**config.mk**
```make
export PLATFORM = asap7
export DESIGN_NAME = z16_dmem_arbiter
export DESIGN_NICKNAME = d
export VERILOG_FILES = /design/src/rtl/z16_dmem_arbiter.sv
export SDC_FILE = /design/constraint.sdc
export NUM_CORES = 1
export LEC_CHECK = 0
export ABC_AREA = 1
export BUFFER_PORTS_ARGS = -buffer_cell BUFx4_ASAP7_75t_R
export CORE_MARGIN = 2
export CORE_UTILIZATION = 50
export CORNER = BC
export CTS_CLUSTER_SIZE = 12
export DETAILED_ROUTE_END_ITERATION = 6
export HOLD_SLACK_MARGIN = 8.0
export PLACE_DENSITY = 0.85
export SETUP_SLACK_MARGIN = 10.0
export SKIP_CTS_REPAIR_TIMING = 1
export SYNTH_ARGS = -nofsm -noshare
export SYNTH_HDL_FRONTEND = slang
export SYNTH_SLANG_ARGS = --single-unit
```
**constraint.sdc**
```tcl
# times in ps, capacitances in fF
create_clock -name i_clk -period 555 [get_ports i_clk]
set_input_delay 138.75 -clock i_clk [delete_from_list [all_inputs] [get_ports i_clk]]
set_output_delay 138.75 -clock i_clk [all_outputs]
set_load 5 [all_outputs]
```
**src/rtl/z16_dmem_arbiter.sv**
```systemverilog
// Z16 data-memory arbiter: two requesters share one single-port memory.
// One transaction at a time, IDLE -> ACCESS -> ACK, round-robin or fixed priority.
module z16_dmem_arbiter #(
  parameter int ADDR_W     = 16,
  parameter int DATA_W     = 16,
  parameter int FIXED_PRIO = 0
) (
  input  logic              i_clk,
  input  logic              i_rst,
  input  logic              i_req0,
  input  logic              i_we0,
  input  logic [ADDR_W-1:0] i_addr0,
  input  logic [DATA_W-1:0] i_wdata0,
  output logic              o_ack0,
  output logic [DATA_W-1:0] o_rdata0,
  input  logic              i_req1,
  input  logic              i_we1,
  input  logic [ADDR_W-1:0] i_addr1,
  input  logic [DATA_W-1:0] i_wdata1,
  output logic              o_ack1,
  output logic [DATA_W-1:0] o_rdata1,
  output logic [ADDR_W-1:0] o_mem_addr,
  output logic              o_mem_wen,
  output logic [DATA_W-1:0] o_mem_wdata,
  input  logic [DATA_W-1:0] i_mem_rdata,
  output logic [1:0]        o_grant,
  output logic              o_busy
);

  typedef enum logic [1:0] {
    S_IDLE   = 2'd0,
    S_ACCESS = 2'd1,
    S_ACK    = 2'd2
  } state_t;

  state_t              state_q, state_d;
  logic                owner_q, owner_d;
  logic                last_q, last_d;
  logic                we_q, we_d;
  logic [ADDR_W-1:0]   addr_q, addr_d;
  logic [DATA_W-1:0]   wdata_q, wdata_d;
  logic [DATA_W-1:0]   rdata_q, rdata_d;
  logic                sel1;
  logic                in_access;
  logic                in_ack;

  // Winner of an IDLE cycle: contested cycles go to the port that did not win last,
  // or always to port 0 when fixed priority is selected.
  always_comb begin
    sel1 = i_req1;
    if (i_req0 && i_req1) begin
      sel1 = (FIXED_PRIO != 0) ? 1'b0 : ~last_q;
    end
  end

  // Next-state logic: latch the winner's request in IDLE, capture read data in ACCESS.
  always_comb begin
    state_d = state_q;
    owner_d = owner_q;
    last_d  = last_q;
    we_d    = we_q;
    addr_d  = addr_q;
    wdata_d = wdata_q;
    rdata_d = rdata_q;
    unique case (state_q)
      S_IDLE: begin
        if (i_req0 || i_req1) begin
          owner_d = sel1;
          we_d    = sel1 ? i_we1 : i_we0;
          addr_d  = sel1 ? i_addr1 : i_addr0;
          wdata_d = sel1 ? i_wdata1 : i_wdata0;
          state_d = S_ACCESS;
        end
      end
      S_ACCESS: begin
        rdata_d = i_mem_rdata;
        last_d  = owner_q;
        state_d = S_ACK;
      end
      S_ACK: begin
        state_d = S_IDLE;
      end
      default: begin
        state_d = S_IDLE;
      end
    endcase
  end

  // State register with synchronous reset; port 0 wins the first contest.
  always_ff @(posedge i_clk) begin
    if (i_rst) begin
      state_q <= S_IDLE;
      owner_q <= 1'b0;
      last_q  <= 1'b1;
      we_q    <= 1'b0;
      addr_q  <= '0;
      wdata_q <= '0;
      rdata_q <= '0;
    end else begin
      state_q <= state_d;
      owner_q <= owner_d;
      last_q  <= last_d;
      we_q    <= we_d;
      addr_q  <= addr_d;
      wdata_q <= wdata_d;
      rdata_q <= rdata_d;
    end
  end

  // Outputs decode the current state only, so an ACCESS overlapping reset still writes.
  always_comb begin
    in_access   = (state_q == S_ACCESS);
    in_ack      = (state_q == S_ACK);
    o_busy      = (state_q != S_IDLE);
    o_mem_addr  = in_access ? addr_q : '0;
    o_mem_wen   = in_access & we_q;
    o_mem_wdata = in_access ? wdata_q : '0;
    o_grant     = (in_access || in_ack) ? {owner_q, ~owner_q} : 2'b00;
    o_ack0      = in_ack & ~owner_q;
    o_ack1      = in_ack & owner_q;
    o_rdata0    = (in_ack && !owner_q) ? rdata_q : '0;
    o_rdata1    = (in_ack && owner_q) ? rdata_q : '0;
  end

endmodule

```
# After elaboration in Yosys (flattened, before gate mapping)
# Cells that the tools add are included.
# W data, S select, Z words.
# word_totals
elab_cells	35
in_bits	86
output_inout_bits	70
ff_bits	53
# classes
reduce_logical	9
n_mux	11
n_eq_ne	3
n_bitwise	5
# ops
operator	n
$mux W16	6
$mux W2	2
$pmux W2 S2	1
$and A1 B1 Y1	3
$logic_and A1 B1 Y1	3
$eq A2 B1 Y1 const B	1
$eq A2 B2 Y1 const B	1
$logic_not A2 Y1	1
$logic_or A1 B1 Y1	2
$mux W1	2
$ne A2 B2 Y1 const B	1
$not A1 Y1	2
$reduce_and A2 Y1	1
$reduce_bool A2 Y1	1
$logic_not A1 Y1	1

# Depth between registers and ports, before layout
# Gate-level depths: netlist of run 1.
# logic_depth
ltp_word	3
mapped_depth	7
ltp_nobuf	5

# Worst setup path before layout of run 1
# Ideal clock, no wire load.
# synth_timing
path_type	register to output
from	register state_q[0]
to	output o_rdata0[0]
path_stages_with_launch	5
slack_ps	260.9
arrival_time_ps	155.3
cell_sequence	DFFHQNx1 > INVx1 > NOR2x1 > BUFx2 > AND3x1
# synth_via
elab_chain_len	3
# synth_lines
item	line_no	source
start, declared	36	state_t state_q, state_d;
start signal, assigned	100	state_q <= state_d;
$eq A2 B2 Y1	113	in_ack = (state_q == S_ACK);
$logic_and A1 B1 Y1	121	o_rdata0 = (in_ack && !owner_q) ? rdata_q : '0;
$mux W16	121	
end, declared	15	output logic [DATA_W-1:0] o_rdata0,
# No other way between the ends.

# Worst setup path after layout of run 1
# layout_timing
from	register owner_q
to	output o_grant[1]
# layout_via
elab_chain_len	1
# layout_lines
item	line_no	source
start, declared	37	logic owner_q, owner_d;
start signal, assigned	101	owner_q <= owner_d;
$mux W2	118	o_grant = (in_access || in_ack) ? {owner_q, ~owner_q} : 2'b00;
end, declared	26	output logic [1:0] o_grant,
# No other way between the ends.

==> flow_summary.yaml, run 1 <==
status:
  status: "completed"
timing:
  fin_tns_setup_ps: 0
  post-route-period-util_pct: 72.8
  rsz0062_at_grt: "false"
  fin_skew_ps: 4.12
  tightest_slew_ps: 196
  hold_viol: 0
  slew_viol_final: 0
  relSlewSlack_pct: 38.7
  period_needed_ps: 404
  finalSetupViolCount: 0
  clock.fmax_mhz: 2480
synth:
  synth.distinct_cells: 18
  synth_area_um2: 50.2
  yosys_warnings: 1
  synth_top_area_cell: "DFFHQNx1"
  syn_nets: 557
  yosysTopAreaCellShare_pct: 30.8
  yosysSeqAreaShare_pct: 30.8
  synth.area.top_cells: "DFFHQNx1 31%, NOR2x1 12%, AND3x1 12%"
  syn-instance-count: 471
  ys_ff_latch: 53
  avgSynthCellArea_um2: 0.107
grt:
  grt_pass1_vias: 3936
  grt_max_degree: 44
  track_usage_pct: 7.50
  m3_usage_pct: 13.6
  grt_pass1_wl_um: 1950
  use_m4_pct: 5.77
  grt_overflow: 0
  grt_util_m2_pct: 15.0
  top_usage_layer: "M2"
routing:
  via_per_inst: 5.94
  final_antenna_net_count: 0
  wirelength_um: 1220
  first_iter_violations: 36
  vias: 4007
  detail_route.wl_per_cell_um: 1.81
  post-route-drc-count: 0
  drtPass1Iterations: 4
floorplan:
  row_count: 36
  die_area_um2: 197
  die_h_um: 14.0
  chipWidth_um: 14.0
  core_area_um2: 96.6
  io-pin-count: 156
  start_util_pct: 52.0
cts:
  cts.sinks: 53
  clockBufferDepth: 2
  clockRootBuffer: "BUFx2"
  cts_tree: "done"
  clk_pin_slew_worst_paths_ps: 33
  cts-buffers-inserted: 5
  htree_levels: 2
  clk_latency_ps: 41
final_layout:
  final_cell_count_no_fill: 675
  layout.nets: 690
  area_growth_pct: 32.0
  layout_commonest_cell: "BUFx4"
  diodes: 0
  final_cell_mix: "155 x BUFx4, 102 x INVx1, 71 x NOR2x1"
  drive_gt1_share_pct: 31.5
  fillers: 538
worst_setup_path:
  crit_path_end_kind: "output pin"
  crit_type: "reg2out"
  cp_max_fo: 20
  critical_path_required_ps: 416
  critical_path_arrival_ps: 265
  crit_path_start_kind: "flip-flop"
place:
  dpl.hpwl_um: 997
  portBuffers: 155
  gp_routability_congestion: 0.543
  dp_cells: 669
run:
  cap_viol_max_count: 0
power_and_ir_drop:
  peakVddDrop_uv: 2170
  p_per_area_nw_per_um2: 5880
  power_leakage_nw: 40.2
hold_path:
  worstHoldPathType: "reg2reg"
[power breakdown]
part	internal [W]	switching, W	leakage (nW)
clock network	0.0000246	0.0000432	0.446
registers	0.000165	0.00000594	8.50
logic	0.0000654	0.0000854	31.3
[synth_stat cells]
cell,count
INVx1,102
NOR2x1,71
AND3x1,68
DFFHQNx1,53
AOI21x1,49
NAND2x1,35
OAI21x1,34
BUFx2,25
OA21x2,19
BUFx3,4
BUFx6f,4
AND2x2,1
AO21x1,1
BUFx5,1
INVx2,1
INVx3,1
NAND2x2,1
NOR2x2,1
[metrics by stage]
| step | setup slack (ps) | total power, W | hold slack, ps | cell area [um2] | utilization (%) |
|---|---|---|---|---|---|
| 2_1_floorplan | 261 | 0.000289 | 44.6 | 50.2 | - |
| 3_3_place_gp | 193 | 0.000326 | 45.9 | 65.7 | 68.0 |
| 3_5_place_dp | 193 | 0.000327 | 46.4 | 65.7 | 68.0 |
| 4_1_cts | 154 | 0.000391 | 47.5 | 66.3 | 68.7 |
| 5_1_grt | 137 | 0.000402 | 49.7 | 66.3 | 68.7 |
| 6_report | 151 | 0.000390 | 47.5 | 66.3 | 68.7 |
[sequential cells by signal (all words and copies together), names as in the netlist]
| name | flops |
|---|---|
| addr_q | 16 |
| last_q | 1 |
| owner_q | 1 |
| rdata_q | 16 |
| state_q | 2 |
| wdata_q | 16 |
| we_q | 1 |
[per-layer routing]
metal | wire length (um) | vias to the layer above
M1 | - | 1709
M2 | 443 | 2005
M3 | 516 | 224
M4 | 184 | 69
M5 | 75 | 0
M6 | 0 | 0
M7 | 0 | -
[worst paths after layout]
path         slack, ps                  endpoint                     from  depth (start not counted)
max reg2reg        253  wdata_q[12]$_SDFFE_PP0P_  state_q[1]$_SDFFE_PP0P_                          6
min                 47    addr_q[8]$_SDFFE_PP0P_   addr_q[8]$_SDFFE_PP0P_                          3
max                151                o_grant[1]     owner_q$_SDFFE_PP0P_                          4
min reg2reg         47    addr_q[8]$_SDFFE_PP0P_   addr_q[8]$_SDFFE_PP0P_                          3
[worst max-delay path: stages, from the launching register on]
cell and delay (ps):
DFFHQNx1 80, INVx1 69, AND3x1 33, AO21x1 13
BUFx4 21
[cell families (layout without fill, tap and decap cells)]
group | after synthesis | in the layout | share of synthesized area (%)
buf+inv | 138 | 270 | 14.9
flops | 53 | 53 | 30.8
compound gates | 103 | 103 | 23.3
simple gates | 177 | 177 | 31.1
[layout make-up]
cell class	count	area, um2	area share, %
Clock buffer	6	0.598	0.901
Tap cell	72	2.10	3.17
Sequential cell	53	15.5	23.3
Inverter	104	4.59	6.93
Multi-Input combinational cell	280	27.3	41.2
Timing Repair Buffer	160	16.3	24.5
Note: power is estimated with default switching activity, not from simulation.
==> run 2, diff against run 1 <==
==> constraint.sdc (replaced) <==
# times in ps, capacitances in fF
create_clock -name i_clk -period 410 [get_ports i_clk]
set_input_delay 102.5 -clock i_clk [delete_from_list [all_inputs] [get_ports i_clk]]
set_output_delay 102.5 -clock i_clk [all_outputs]
set_load 5 [all_outputs]
==> run 2 against run 1 <==
Net effect: flip-flop and latch count stayed put; routed wire length rose by 0.74%; largest power group unchanged; setup slack got worse by 100 ps; die area unchanged; final area up 0.42%; clock skew decreased by 0.91 ps; combinational power is 35% higher; via count up 2.4%; largest cell class unchanged; register-to-register slack got worse by 41 ps; total power increased by 34%; count of clock-buffer cells in the layout grew 2.
==> flow_summary.yaml, run 2 (synthesized netlist as in run 1, its figures left out) <==
timing:
  tightest_slew_ps: 208
  hold_viol: 0
  fin_tns_setup_ps: 0
  period_needed_ps: 362
  fin_skew_ps: 3.21
  relSlewSlack_pct: 35.0
  finalSetupViolCount: 0
  slew_viol_final: 0
  rsz0062_at_grt: "false"
  clock.fmax_mhz: 2760
  post-route-period-util_pct: 88.2
routing:
  final_antenna_net_count: 0
  post-route-drc-count: 0
  first_iter_violations: 51
  wirelength_um: 1230
  via_per_inst: 6.04
  vias: 4103
  drtPass1Iterations: 4
  detail_route.wl_per_cell_um: 1.81
cts:
  cts-buffers-inserted: 5
  cts.sinks: 53
  clk_latency_ps: 40
  clockRootBuffer: "BUFx2"
  clockBufferDepth: 2
  htree_levels: 2
  clk_pin_slew_worst_paths_ps: 34
  cts_tree: "done"
power_and_ir_drop:
  switching_share_pct: 35.2
  clkPwrFrac_pct: 16.4
  peakVddDrop_uv: 2670
  power_leakage_nw: 40.4
  seqPwrFrac_pct: 44.5
  combinationalPowerShare_pct: 39.1
  p_switching_w: 0.000184
  p_per_area_nw_per_um2: 7820
  p_int_w: 0.000337
hold_path:
  worstHoldEndpoint: "we_q$_SDFFE_PP0P_"
  hold_start: "we_q$_SDFFE_PP0P_"
  worstHoldPathType: "reg2reg"
  hold_depth: 3
place:
  dpl_cell_area_um2: 66.0
  portBuffers: 155
  dpl.hpwl_um: 1000
  gp_routability_congestion: 0.540
floorplan:
  chipWidth_um: 14.0
  die_area_um2: 197
  die_h_um: 14.0
  core_area_um2: 96.6
  io-pin-count: 156
  start_util_pct: 52.0
  row_count: 36
worst_setup_path:
  critical_path_arrival_ps: 259
  worstRegToRegCells: 4
  cp_max_fo: 20
  critical_path_required_ps: 308
  crit_path_start_kind: "flip-flop"
  worstReg2RegEnd: "last_q$_SDFFE_PP1P_"
  reg2reg_from: "owner_q$_SDFFE_PP0P_"
  crit_path_end_kind: "output pin"
  crit_type: "reg2out"
  r2r_slack_ps: 211
final_layout:
  fillers: 575
  drive_gt1_share_pct: 32.0
  fin_area_um2: 66.6
  final_cell_mix: "155 x BUFx4, 102 x INVx1, 71 x NOR2x1"
  diodes: 0
  layout_commonest_cell: "BUFx4"
  fin_util_pct: 68.9
  top_regs: "addr_q (16), rdata_q (16), wdata_q (16)"
  area_growth_pct: 32.6
  layout.nets: 692
grt:
  track_usage_pct: 7.51
  grt_overflow: 0
  grt_pass1_wl_um: 1930
  grt_pass1_vias: 3973
  grt_max_degree: 38
status:
  status: "completed"
run:
  cap_viol_max_count: 0
run 2: cell types whose count changed in the layout (fill, tap and decap cells not counted):
cell | previous run | this run
BUFx2 | 5 | 8
BUFx6f | 0 | 2
BUFx12 | 1 | 0
run 2: metal layers:
metal  track usage (%)  wire length, um
M3                13.5              506
M5                3.56               97
M4                6.06              205
M2                14.1              418
M6                   0                0
M7                   0                0
run 2: final cells by class:
type / count / area [um2] / share of cell area, %
Tap cell: 72 / 2.10 / 3.15
Inverter: 104 / 4.59 / 6.90
Multi-Input combinational cell: 280 / 27.3 / 41.0
Sequential cell: 53 / 15.5 / 23.2
Clock buffer: 8 / 0.583 / 0.876
Timing Repair Buffer: 162 / 16.5 / 24.9
run 2: how the worst max path moves through the flow:
stage,start,endpoint,cells after the start
floorplan,state_q[0]$_SDFFE_PP0P_,o_rdata0[0],4
global placement,owner_q$_SDFFE_PP0P_,o_grant[1],4
detailed placement,owner_q$_SDFFE_PP0P_,o_grant[1],4
CTS,owner_q$_SDFFE_PP0P_,o_grant[1],4
global route,owner_q$_SDFFE_PP0P_,o_grant[1],4
finish,owner_q$_SDFFE_PP0P_,o_grant[1],4
run 2: per-stage QoR:
stage                     instances  worst slack [ps]  hold WS, ps  total power [W]
after global placement          671               104         45.9         0.000441
after detailed placement        671              99.5         46.4         0.000443
after floorplan                 471               152         44.6         0.000391
final                           679              48.3         47.4         0.000521
after global routing            679              37.5         50.0         0.000537
after CTS                       679              49.3         47.9         0.000524
run 2: worst max-delay path, stage by stage, from the launching register on:
cell and delay (ps):
DFFHQNx1 79, INVx1 68, AND3x1 33, AO21x1 13, BUFx4 21
run 2: power groups by stage:
| stage | logic (W) | registers, W | clock network [W] |
|---|---|---|---|
| finish | 0.000204 | 0.000232 | 0.0000855 |
| global route | 0.000214 | 0.000233 | 0.0000909 |
| CTS | 0.000205 | 0.000232 | 0.0000873 |
| floorplan | 0.000154 | 0.000237 | 0 |
| detailed placement | 0.000204 | 0.000239 | 0 |
| global placement | 0.000202 | 0.000239 | 0 |
==> run 3, diff against run 2 <==
--- a/config.mk
+++ b/config.mk
@@ -6,14 +6,14 @@
 export NUM_CORES = 1
 export LEC_CHECK = 0
 export ABC_AREA = 1
-export BUFFER_PORTS_ARGS = -buffer_cell BUFx4_ASAP7_75t_R
 export CORE_MARGIN = 2
 export CORE_UTILIZATION = 50
 export CORNER = BC
 export CTS_CLUSTER_SIZE = 12
 export DETAILED_ROUTE_END_ITERATION = 6
+export DONT_BUFFER_PORTS = 1
 export HOLD_SLACK_MARGIN = 8.0
-export PLACE_DENSITY = 0.85
+export PLACE_DENSITY = 0.71
 export SETUP_SLACK_MARGIN = 10.0
 export SKIP_CTS_REPAIR_TIMING = 1
 export SYNTH_ARGS = -nofsm -noshare
==> run 3 against run 2 <==
Net effect: die area did not move; clock power is 25% higher; sequential share of layout area is 7.1 points higher; non-clock buffer count down 155; largest power group unchanged.
==> flow_summary.yaml, run 3 (synthesized netlist as in run 1, its figures left out) <==
status:
  status: "completed"
final_layout:
  layout_commonest_cell: "INVx1"
  drive_gt1_share_pct: 8.63
  seqCellArea_um2: 15.5
  multiInputGateArea_um2: 27.3
  final_cell_mix: "102 x INVx1, 71 x NOR2x1, 68 x AND3x1"
  fillers: 551
  area_growth_pct: 1.45
  diodes: 0
  fin_util_pct: 52.8
  layout.nets: 537
  top_regs: "addr_q (16), rdata_q (16), wdata_q (16)"
power_and_ir_drop:
  p_per_area_nw_per_um2: 9770
  p_switching_w: 0.000176
  clkPwrFrac_pct: 21.5
  switching_share_pct: 35.4
  peakVddDrop_uv: 2400
  p_int_w: 0.000322
  power_leakage_nw: 27.1
  seqPwrFrac_pct: 46.2
  combinationalPowerShare_pct: 32.3
cts:
  clockBufferDepth: 2
  clk_latency_ps: 42
  cts-buffers-inserted: 5
  htree_levels: 2
  cts_tree: "done"
  clk_pin_slew_worst_paths_ps: 35
  cts.sinks: 53
  clockRootBuffer: "BUFx2"
worst_setup_path:
  critical_path_arrival_ps: 236
  cp_max_fo: 33
  crit_type: "reg2out"
  crit_path_start_kind: "flip-flop"
  crit_path_end_kind: "output pin"
  critical_path_required_ps: 308
routing:
  via_per_inst: 6.56
  detail_route.wl_per_cell_um: 2.13
  first_iter_violations: 39
  wirelength_um: 1120
  vias: 3435
  wl_m2_um: 369
  post-route-drc-count: 0
  final_antenna_net_count: 0
  drtPass1Iterations: 4
  wl_m4_um: 210
  dr_wl_m3_um: 428
grt:
  grt_overflow: 0
  grt_pass1_wl_um: 1710
  grt_pass1_vias: 3218
  track_usage_pct: 6.71
  grt_max_degree: 68
timing:
  slew_viol_final: 0
  tightest_slew_ps: 193
  finalSetupViolCount: 0
  clock.fmax_mhz: 2950
  post-route-period-util_pct: 82.6
  fin_tns_setup_ps: 0
  fin_skew_ps: 3.70
  hold_viol: 0
  period_needed_ps: 339
  relSlewSlack_pct: 39.8
  rsz0062_at_grt: "false"
floorplan:
  die_h_um: 14.0
  start_util_pct: 52.0
  core_area_um2: 96.6
  die_area_um2: 197
  row_count: 36
  chipWidth_um: 14.0
  io-pin-count: 156
place:
  gp_routability_congestion: 0.543
  dpl.hpwl_um: 867
  portBuffers: 0
run:
  cap_viol_max_count: 0
hold_path:
  worstHoldPathType: "reg2reg"
==> run 3: cell types whose count changed in the layout (fill, tap and decap cells not counted), sizes merged <==
cell	previous run	this run
BUF	170	15
==> run 3: metrics by stage <==
stage | hold WS (ps) | cells | area, um2 | total power (W) | setup slack [ps]
2_1_floorplan | 44.6 | 471 | 50.2 | 0.000391 | 152
3_3_place_gp | 45.8 | 516 | 50.1 | 0.000395 | 125
5_1_grt | 50.2 | 524 | 51.0 | 0.000516 | 54.0
6_report | 47.7 | 524 | 51.0 | 0.000498 | 71.2
3_5_place_dp | 46.5 | 516 | 50.1 | 0.000397 | 122
4_1_cts | 48.0 | 524 | 51.0 | 0.000500 | 69.3
==> run 3: path summary, 6_finish.rpt <==
kind,from,end,slack [ps],depth (start not counted)
worst min register to register,wdata_q[5]$_SDFFE_PP0P_,wdata_q[5]$_SDFFE_PP0P_,48,3
worst max-delay path,state_q[0]$_SDFFE_PP0P_,o_rdata0[2],71,3
worst max register to register,state_q[1]$_SDFFE_PP0P_,wdata_q[8]$_SDFFE_PP0P_,172,6
worst min-delay path,wdata_q[5]$_SDFFE_PP0P_,wdata_q[5]$_SDFFE_PP0P_,48,3
==> run 3: critical path: stages, from the launching register on <==
cell and delay [ps]:
DFFHQNx1 57, INVx1 15, NOR2x1 68, AND3x1 48
==> run 3: routing by layer <==
layer	track usage [%]	share of wire (%)	vias to the layer above
M7	0	0	-
M3	10.9	38	259
M2	12.9	33	1690
M4	6.02	19	81
M1	-	-	1405
M5	3.85	9.8	0
M6	0	0	0
==> run 3: power by group through the flow <==
stage               clock [W]  combinational [W]  sequential [W]
detailed placement          0           0.000160        0.000237
finish               0.000107           0.000161        0.000230
global placement            0           0.000158        0.000237
global route         0.000115           0.000170        0.000231
floorplan                   0           0.000154        0.000237
CTS                  0.000110           0.000161        0.000230
==> run 3: final cells by class <==
cell class                      count  area share [%]
Multi-Input combinational cell    280            53.6
Sequential cell                    53            30.3
Inverter                          104            9.01
Tap cell                           72            4.12
Clock buffer                        8            1.63
Timing Repair Buffer                7            1.32
